`config.mk`:
```
export PLATFORM = ihp-sg13g2
export DESIGN_NAME = video_timing_gen
export DESIGN_NICKNAME = d
export VERILOG_FILES = /design/src/rtl/video_timing_gen.sv
export SDC_FILE = /design/constraint.sdc
export NUM_CORES = 1
export LEC_CHECK = 0
export ABC_AREA = 1
export BUFFER_PORTS_ARGS = -buffer_cell sg13g2_buf_2
export CELL_PAD_IN_SITES_DETAIL_PLACEMENT = 1
export CELL_PAD_IN_SITES_GLOBAL_PLACEMENT = 1
export CORE_MARGIN = 30
export CORE_UTILIZATION = 40
export CTS_CLUSTER_SIZE = 8
export DETAILED_ROUTE_END_ITERATION = 6
export GPL_TIMING_DRIVEN = 0
export PLACE_DENSITY_LB_ADDON = 0.1
export REMOVE_ABC_BUFFERS = 1
export SYNTH_ARGS = -nofsm -noshare
export SYNTH_HDL_FRONTEND = slang
export SYNTH_SLANG_ARGS = --single-unit
```
`constraint.sdc`:
```
create_clock -name clk -period 2.2 [get_ports clk]
set_input_delay 0.22 -clock clk [delete_from_list [all_inputs] [get_ports clk]]
set_output_delay 0.22 -clock clk [all_outputs]
set_load 0.1 [all_outputs]
```
`src/rtl/video_timing_gen.sv`:
```
// video_timing_gen: generic raster timing generator with a latency-compensated
// pixel request front end for ROM/RAM image sources, all in the pixel clock domain.
// Defining VTG_PATTERN_EN compiles in built-in test patterns selected by 'mode';
// without it, rgb always comes from pix_in and mode/sw_rgb are ignored.
//
// Pixel request interface: pix_req is a one-way strobe with no ready/back-pressure.
// In every cycle pix_req is high, the source must present the pixel addressed by
// (pix_x, pix_y) on pix_in exactly PIX_LAT cycles later; the timing outputs are
// delayed to meet it, so de/hsync/vsync/rgb appear PIX_LAT+1 cycles after pix_req.
module video_timing_gen #(
  parameter int H_ACTIVE   = 640,
  parameter int H_FP       = 16,
  parameter int H_SYNC     = 96,
  parameter int H_BP       = 48,
  parameter int V_ACTIVE   = 480,
  parameter int V_FP       = 10,
  parameter int V_SYNC     = 2,
  parameter int V_BP       = 33,
  parameter bit H_SYNC_POL = 1'b0,
  parameter bit V_SYNC_POL = 1'b0,
  parameter int PIX_LAT    = 2,
  parameter int CW         = 12
) (
  input  logic          clk,
  input  logic          reset_n,
  input  logic          enable,
  input  logic [1:0]    mode,
  input  logic [2:0]    sw_rgb,
  input  logic [23:0]   pix_in,
  output logic          pix_req,
  output logic [CW-1:0] pix_x,
  output logic [CW-1:0] pix_y,
  output logic          hsync,
  output logic          vsync,
  output logic          de,
  output logic [23:0]   rgb,
  output logic          frame_start
);

  localparam int H_TOTAL  = H_ACTIVE + H_FP + H_SYNC + H_BP;
  localparam int V_TOTAL  = V_ACTIVE + V_FP + V_SYNC + V_BP;
  localparam int HS_START = H_ACTIVE + H_FP;
  localparam int HS_END   = HS_START + H_SYNC;
  localparam int VS_START = V_ACTIVE + V_FP;
  localparam int VS_END   = VS_START + V_SYNC;

  logic [CW-1:0] h_cnt;
  logic [CW-1:0] v_cnt;
  logic          active_c;
  logic          hs_c;
  logic          vs_c;

  // Raster position; held at the origin while disabled so a restart begins at (0,0)
  always_ff @(posedge clk) begin
    if (!reset_n || !enable) begin
      h_cnt <= '0;
      v_cnt <= '0;
    end else if (h_cnt == CW'(H_TOTAL - 1)) begin
      h_cnt <= '0;
      v_cnt <= (v_cnt == CW'(V_TOTAL - 1)) ? '0 : v_cnt + CW'(1);
    end else begin
      h_cnt <= h_cnt + CW'(1);
    end
  end

  assign active_c = (h_cnt < CW'(H_ACTIVE)) && (v_cnt < CW'(V_ACTIVE));
  assign hs_c     = (h_cnt >= CW'(HS_START)) && (h_cnt < CW'(HS_END));
  assign vs_c     = (v_cnt >= CW'(VS_START)) && (v_cnt < CW'(VS_END));

  // Stage 0 control: raw (polarity-free) sync/de/frame flags registered from the counters
  logic s0_hs;
  logic s0_vs;
  logic s0_fr;

  always_ff @(posedge clk) begin
    if (!reset_n || !enable) begin
      pix_req <= 1'b0;
      s0_hs   <= 1'b0;
      s0_vs   <= 1'b0;
      s0_fr   <= 1'b0;
    end else begin
      pix_req <= active_c;
      s0_hs   <= hs_c;
      s0_vs   <= vs_c;
      s0_fr   <= active_c && (h_cnt == '0) && (v_cnt == '0);
    end
  end

  // Request address: follows the raster while visible, otherwise keeps the last pixel asked for
  always_ff @(posedge clk) begin
    if (!reset_n) begin
      pix_x <= '0;
      pix_y <= '0;
    end else if (enable && active_c) begin
      pix_x <= h_cnt;
      pix_y <= v_cnt;
    end
  end

`ifdef VTG_PATTERN_EN
  localparam int SW    = 29;
  localparam int BAR_W = H_ACTIVE / 8;

  logic [2:0]  bar_idx;
  logic [23:0] pat_c;
  logic        s0_sel;
  logic [23:0] s0_pat;

  // Bar index by threshold compares instead of a divider; columns past 8*BAR_W stay in bar 7
  always_comb begin
    bar_idx = 3'd0;
    for (int b = 1; b < 8; b++) begin
      if (h_cnt >= CW'(b * BAR_W)) bar_idx = 3'(b);
    end
  end

  // Pattern generator, evaluated at the same raster position as the request
  always_comb begin
    pat_c = 24'h0;
    case (mode)
      2'd1: pat_c = {{8{sw_rgb[2]}}, {8{sw_rgb[1]}}, {8{sw_rgb[0]}}};
      2'd2: begin
        case (bar_idx)
          3'd0:    pat_c = 24'hFFFFFF;
          3'd1:    pat_c = 24'hFFFF00;
          3'd2:    pat_c = 24'h00FFFF;
          3'd3:    pat_c = 24'h00FF00;
          3'd4:    pat_c = 24'hFF00FF;
          3'd5:    pat_c = 24'hFF0000;
          3'd6:    pat_c = 24'h0000FF;
          default: pat_c = 24'h000000;
        endcase
      end
      2'd3:    pat_c = (h_cnt[5] ^ v_cnt[5]) ? 24'hFFFFFF : 24'h000000;
      default: pat_c = 24'h0;
    endcase
  end

  // Stage 0 pixel source: external-vs-pattern select and pattern value ride the delay line
  always_ff @(posedge clk) begin
    if (!reset_n || !enable) begin
      s0_sel <= 1'b0;
      s0_pat <= 24'h0;
    end else begin
      s0_sel <= (mode == 2'd0);
      s0_pat <= pat_c;
    end
  end
`else
  localparam int SW = 4;

  logic unused_cfg;
  assign unused_cfg = ^{mode, sw_rgb};
`endif

  // Bundle layout: {de, hs, vs, frame[, sel, pattern]}; all-zero is the idle state
  logic [SW-1:0] s0_bus;
  logic [SW-1:0] tail;
  logic [23:0]   src_pix;

`ifdef VTG_PATTERN_EN
  assign s0_bus  = {pix_req, s0_hs, s0_vs, s0_fr, s0_sel, s0_pat};
  assign src_pix = tail[24] ? pix_in : tail[23:0];
`else
  assign s0_bus  = {pix_req, s0_hs, s0_vs, s0_fr};
  assign src_pix = pix_in;
`endif

  if (PIX_LAT == 0) begin : g_no_dly
    assign tail = s0_bus;
  end else begin : g_dly
    logic [SW-1:0] dly_q [PIX_LAT];

    // Shift register matching the source read latency; keeps running while disabled so it drains
    always_ff @(posedge clk) begin
      if (!reset_n) begin
        for (int i = 0; i < PIX_LAT; i++) dly_q[i] <= '0;
      end else begin
        dly_q[0] <= s0_bus;
        for (int i = 1; i < PIX_LAT; i++) dly_q[i] <= dly_q[i-1];
      end
    end

    assign tail = dly_q[PIX_LAT-1];
  end

  // Output register: samples pix_in in the cycle the delayed de is high and applies sync polarity
  always_ff @(posedge clk) begin
    if (!reset_n) begin
      de          <= 1'b0;
      hsync       <= ~H_SYNC_POL;
      vsync       <= ~V_SYNC_POL;
      frame_start <= 1'b0;
      rgb         <= 24'h0;
    end else begin
      de          <= tail[SW-1];
      hsync       <= tail[SW-2] ? H_SYNC_POL : ~H_SYNC_POL;
      vsync       <= tail[SW-3] ? V_SYNC_POL : ~V_SYNC_POL;
      frame_start <= tail[SW-4];
      rgb         <= tail[SW-1] ? src_pix : 24'h0;
    end
  end

endmodule

```
==> flow_metrics.tcl, run 1 <==
set metrics [dict create \
    startpoint "h_cnt[10]$_SDFF_PP0_" \
    fill_cells 1095 \
    use_metal2 0.131 \
    r2r-start "h_cnt[10]$_SDFF_PP0_" \
    start_util 0.412 \
    grt_overflow 0 \
    violations "fanout limit" \
    slew_violations 0 \
    dieArea_mm2 0.0354 \
    synth.cell_area_mm2 0.00656 \
    dpl_cell_area_mm2 0.00794 \
    cts.sinks 88 \
    die_height_um 188 \
    holdBufCountCts 0 \
    tapCellCount 0 \
    synth_most_common_cell "dfrbpq_1" \
    worst_path_largest_cell_delay_ns 0.21 \
    hp-start "pix_in[2]" \
    netlist_instances 361 \
    pwr-share-comb 0.054 \
    power.internal_mw 2.79 \
    grt_use_metal3 0.0761 \
    irDropWorstVdd_v 0.00612 \
    gp_congestion 0.534 \
    gr-usage-metal4 0 \
    io_pins 85 \
    switchingPower_mw 0.545 \
    critPathKind "reg2reg" \
    min_period_ns 1.63 \
    synth_common_cells "88 x dfrbpq_1, 49 x inv_1, 46 x nand2_1, 30 x a21oi_1, 30 x nor2b_1" \
    ys_ff_latch 88 \
    finClkSkew_ns 0.00844 \
    dp_hpwl_um 10600 \
    grt_pass1_wl_um 20100 \
    path_cells "nor2_1 -> nand3_1 -> nor2b_1 -> nand2_1 -> buf_1 -> buf_1 -> buf_1 -> buf_1 -> o21ai_1 -> a21oi_1" \
    clock_latency_ns 0.33 \
    cts_buffers 17 \
    synth_cell_types 27 \
    drtIter0Drc 60 \
    finalHoldViolations 0 \
    status "finished, violations left" \
    grt_pass1_vias 2879 \
    syn_avg_cell_area_um2 18.2 \
    cts_tree "built" \
    crit_required_ns 2.41 \
    nets 587 \
    drv_cap 0 \
    max_slew_margin 0.887 \
    sw_frac_of_total 0.163 \
    p_seq_frac 0.658 \
    rrSetupSlack_ns 0.57 \
    tns_ns 0 \
    core_mm2 0.0159 \
    drc 0 \
    max_freq_ghz 0.612 \
    antenna_found_initial 0 \
    cts_setup_buffers 0 \
    worst_setup_path_start_kind "flop" \
    diodes 0 \
    cp_max_fo 8 \
    crit_slowest_cell "dfrbpq_1" \
    fp-row-count 33 \
    yosysTopAreaCell "dfrbpq_1" \
    rsz0062_at_grt "false" \
    yosysSeqAreaShare 0.657 \
    worst_pin_slew_ns 0.285 \
    postCtsResizedCells 0 \
    endpoint_kind "flop" \
    track_usage 0.0503 \
    path_buf_inv 4 \
    clockRootBuffer "buf_4" \
    synth_area_leaders "dfrbpq_1 66%, nand2_1 5.1%, a21oi_1 4.1%" \
    clk_path_buf_depth 2 \
    drv_fanout 1 \
    viasPerCell 4.75 \
    synthToLayoutAreaGrowth_pct 27.6 \
    htreeDepth 4 \
    p_leak_nw 452 \
    ys_warn_count 1 \
    cp_top_family "buffers and inverters" \
    detail-route-antenna-nets 0 \
    die_width_um 188 \
    cp.arrival_ns 1.84 \
    grt_max_degree 17 \
    power_frac_clock 0.288 \
    ys.flop_type "dfrbpq_1" \
    gr-max-usage-layer "Metal2" \
    synth.top_cell.area_share 0.657 \
    routed_wirelength_um 13000 \
    cp_common_cell "buf_1" \
    path_clk_slew_ns 0.04 \
    wl_per_cell_um 23.1 \
    p_per_area_mw_per_mm2 399 \
    final_area_mm2 0.00838 \
    vias 2665 \
    period_share 0.743 \
    drive_above_1_share 0.187 \
    setup_viol 0 \
    hp-class "in2reg" \
    first_pass_iters 4 \
    portBuffers 79 \
]
-- registers in the layout, summed over array words and instances (netlist names) --
register,count
de,1
frame_start,1
g_dly.dly_q,8
h_cnt,12
hsync,1
pix_req,1
pix_x,12
pix_y,12
rgb,24
s0_fr,1
s0_hs,1
s0_vs,1
v_cnt,12
vsync,1
-- stage by stage --
stage,cells,util,power [mW],setup WS (ns),hold WS [ns]
3_5_place_dp,536,0.499,2.40,0.524,0.236
5_1_grt,561,0.526,3.45,0.336,0.000657
4_1_cts,561,0.526,3.38,0.511,0.0216
3_3_place_gp,514,0.488,2.39,0.166,0.228
6_report,561,0.526,3.34,0.566,0.0379
2_1_floorplan,435,-,2.34,0.731,0.225
-- logic make-up (layout without fill, tap and decap cells) --
kind of cell / count (synthesis) / after routing / share of synthesized area
xor+xnor: 2 / 2 / 0.00442
other cells: 1 / 88 / 0.00111
buf+inv: 64 / 177 / 0.0630
simple gates: 154 / 154 / 0.202
flops: 88 / 88 / 0.657
compound gates: 52 / 52 / 0.0727
-- metal layers --
metal   wire length, um  vias up  part of all wire
Metal1                -     1524                 -
Metal2             7420     1133              0.57
Metal3             5460        8              0.42
Metal4               74        0            0.0057
Metal5                0        -                 0
-- layout make-up --
| class | count | area (um2) | share of cell area |
|---|---|---|---|
| tie cells | 88 | 639 | 0.0763 |
| flip-flops and latches | 88 | 4310 | 0.515 |
| inverters | 51 | 281 | 0.0336 |
| clock inverters | 8 | 43.5 | 0.00520 |
| repair buffers | 101 | 876 | 0.105 |
| clock buffers | 17 | 392 | 0.0468 |
| multi-input cells | 208 | 1830 | 0.219 |
-- worst reg2reg max path: cells and delay by family (launching register included) --
family                 cells  stage delay [ns]
buffers and inverters      4             0.72
AND/OR/NAND/NOR            4             0.43
flip-flops                 1             0.21
AO/OA/AOI/OAI              2             0.16
-- worst paths after layout --
path,end,depth (start not counted)
max,pix_x[4]$_SDFFE_PN0P_,10
min,rgb[2]$_SDFF_PN0_,2
max reg2reg,pix_x[4]$_SDFFE_PN0P_,10
min reg2reg,vsync$_SDFF_PN1_,1
-- power groups by stage --
stage / sequential, mW / clock (mW) / combinational (mW)
global placement: 2.22 / 0 / 0.174
global route: 2.19 / 1.06 / 0.199
CTS: 2.19 / 0.998 / 0.183
detailed placement: 2.22 / 0 / 0.183
finish: 2.19 / 0.961 / 0.182
floorplan: 2.29 / 0 / 0.0493
-- placed cells by master (no fill, tap or decap) --
cell / netlist / routed
nor2_1: 28 / 28
and3_1: 5 / 5
nor3_1: 17 / 17
nor3_2: 1 / 1
nand3_1: 7 / 7
nand3b_1: 3 / 3
nor2b_2: 1 / 1
a21oi_2: 1 / 1
inv_2: 2 / 2
a21oi_1: 30 / 30
buf_1: 8 / 22
dfrbpq_1: 88 / 88
nand4_1: 6 / 6
o21ai_1: 21 / 21
buf_2: 3 / 79
nor2_2: 2 / 2
xnor2_1: 2 / 2
and2_1: 1 / 1
buf_4: 0 / 1
nand2b_1: 1 / 1
buf_8: 2 / 16
nand2_2: 2 / 2
inv_1: 49 / 57
tiehi: 1 / 88
or2_1: 1 / 1
nor4_1: 3 / 3
nand2_1: 46 / 46
nor2b_1: 30 / 30
(Power assumes the default switching activity.)
==> inputs of run 2 (changes only) <==
CORE_UTILIZATION = 39   (was 40)
clock period = 1.4 ns   (was 2.2 ns; I/O delays follow)
==> flow_metrics.tcl, run 2 (synthesis results as in run 1) <==
set metrics [dict create \
    max_freq_ghz 0.788 \
    fp-row-count 34 \
    crit_required_ns 1.61 \
    nets 618 \
    grt_pass1_wl_um 21800 \
    min_period_ns 1.27 \
    core_mm2 0.0166 \
    htreeDepth 4 \
    grt_max_degree 17 \
    detail-route-antenna-nets 0 \
    placed_cells 536 \
    switchingPower_mw 0.873 \
    timing.rr.end "pix_x[1]$_SDFFE_PN0P_" \
    violations "fanout limit" \
    startpoint "v_cnt[10]$_SDFFE_PP0P_" \
    r2r-start "v_cnt[10]$_SDFFE_PP0P_" \
    viasPerCell 4.85 \
    tns_ns 0 \
    finalHoldViolations 0 \
    final_cell_mix "88 x dfrbpq_1, 88 x tiehi, 84 x buf_2" \
    p_per_area_mw_per_mm2 598 \
    drv_cap 0 \
    period_share 0.907 \
    cp_max_fo 8 \
    hp-start "reset_n" \
    endpoint_kind "flop" \
    drv_fanout 1 \
    clk_path_buf_depth 2 \
    rsz0062_at_grt "false" \
    holdWs_ns 0.155 \
    drc 0 \
    grt_overflow 0 \
    worst_hold_path.endpoint "pix_x[7]$_SDFFE_PN0P_" \
    dieArea_mm2 0.0360 \
    vias 2872 \
    setup_viol 0 \
    clock_latency_ns 0.33 \
    wl_per_cell_um 23.8 \
    final_area_mm2 0.00886 \
    cts_tree "built" \
    power.internal_mw 4.43 \
    grt_pass1_vias 3122 \
    antenna_found_initial 0 \
    clockRootBuffer "buf_4" \
    first_pass_iters 4 \
    p_leak_nw 475 \
    slew_violations 0 \
    tapCellCount 0 \
    critPathKind "reg2reg" \
    path_clk_slew_ns 0.04 \
    p_seq_frac 0.651 \
    irDropWorstVdd_v 0.00859 \
    rrSetupSlack_ns 0.13 \
    die_width_um 190 \
    hp-class "in2reg" \
    dp_hpwl_um 10700 \
    track_usage 0.0547 \
    diodes 0 \
    largest_register_ffs 24 \
    drive_above_1_share 0.194 \
    dpl_cell_area_mm2 0.00794 \
    power_frac_clock 0.286 \
    gp_congestion 0.535 \
    cp.arrival_ns 1.48 \
    cts_buffers 17 \
    portBuffers 79 \
    worst_pin_slew_ns 0.233 \
    die_height_um 190 \
    cts.sinks 88 \
    routed_wirelength_um 14100 \
    drtIter0Drc 94 \
    max_slew_margin 0.907 \
    start_util 0.396 \
    reg2regPathDepth 8 \
    min_path_cells 4 \
    layout.cells.non_filler 592 \
    finClkSkew_ns 0.00807 \
    pwr-share-comb 0.063 \
    worst_setup_path_start_kind "flop" \
    synthToLayoutAreaGrowth_pct 34.9 \
    largest_register "rgb" \
    io_pins 85 \
    status "finished, violations left" \
    sw_frac_of_total 0.165 \
]
==> run 2: cell count changes in the layout (fill, tap and decap cells not counted), sizes merged <==
cell | before | now
buf | 118 | 124
dlygate4sd3 | 0 | 25
==> run 2: timing repair <==
action,4_1_cts,5_1_grt
pin swaps,1,2
endpoints found under the setup margin,25,22
gates resized for setup,5,4
hold endpoints to repair,24,1
setup buffers,2,6
hold buffers,24,1
==> run 2: routing by layer <==
| layer | GRT usage | wire (um) | vias to the layer above |
|---|---|---|---|
| Metal1 | - | - | 1590 |
| Metal2 | 0.142 | 8040 | 1269 |
| Metal3 | 0.0831 | 5930 | 13 |
| Metal4 | 0 | 135 | 0 |
| Metal5 | 0 | 0 | - |
==> run 2: area by class of cell <==
type,count,area (um2)
Inverter,51,281
Clock inverter,8,43.5
Clock buffer,17,392
Timing Repair Buffer,132,1340
Sequential cell,88,4310
Fill cell,1114,7740
Tie cell,88,639
Multi-Input combinational cell,208,1850
==> run 2: worst max-delay path, cell delays in order, from the launching register on <==
cell and delay (ns):
dfrbpq_1 0.19, nor2_1 0.15, nand4_1 0.14, nor2b_1 0.11, nand2_2 0.11, buf_2 0.15
buf_1 0.13, o21ai_1 0.11, a21oi_1 0.05
==> run 2: metrics by stage <==
| stage | worst slack, ns | util | total power [mW] |
|---|---|---|---|
| 6_report | 0.131 | 0.534 | 5.30 |
| 2_1_floorplan | -0.0686 | - | 3.68 |
| 5_1_grt | 0.00394 | 0.534 | 5.49 |
| 3_5_place_dp | -0.189 | 0.478 | 3.77 |
| 4_1_cts | 0.00582 | 0.529 | 5.36 |
| 3_3_place_gp | -0.624 | 0.469 | 3.76 |
==> run 2: how the worst max path moves through the flow <==
stage                                       end  slack [ns]  depth (start not counted)
final                     pix_x[1]$_SDFFE_PN0P_        0.13                          8
after global routing       h_cnt[10]$_SDFF_PP0_       0.004                          8
after CTS                  h_cnt[10]$_SDFF_PP0_       0.006                          8
after detailed placement     rgb[23]$_SDFF_PN0_       -0.19                          9
after global placement    pix_x[5]$_SDFFE_PN0P_       -0.62                          6
after floorplan           pix_x[0]$_SDFFE_PN0P_       -0.07                          6
==> run 2: power groups by stage <==
stage          Clock (mW)  Sequential, mW  Combinational (mW)
2_1_floorplan           0            3.60              0.0775
3_3_place_gp            0            3.48               0.274
3_5_place_dp            0            3.49               0.288
4_1_cts              1.58            3.45               0.331
5_1_grt              1.68            3.45               0.363
6_report             1.52            3.45               0.334
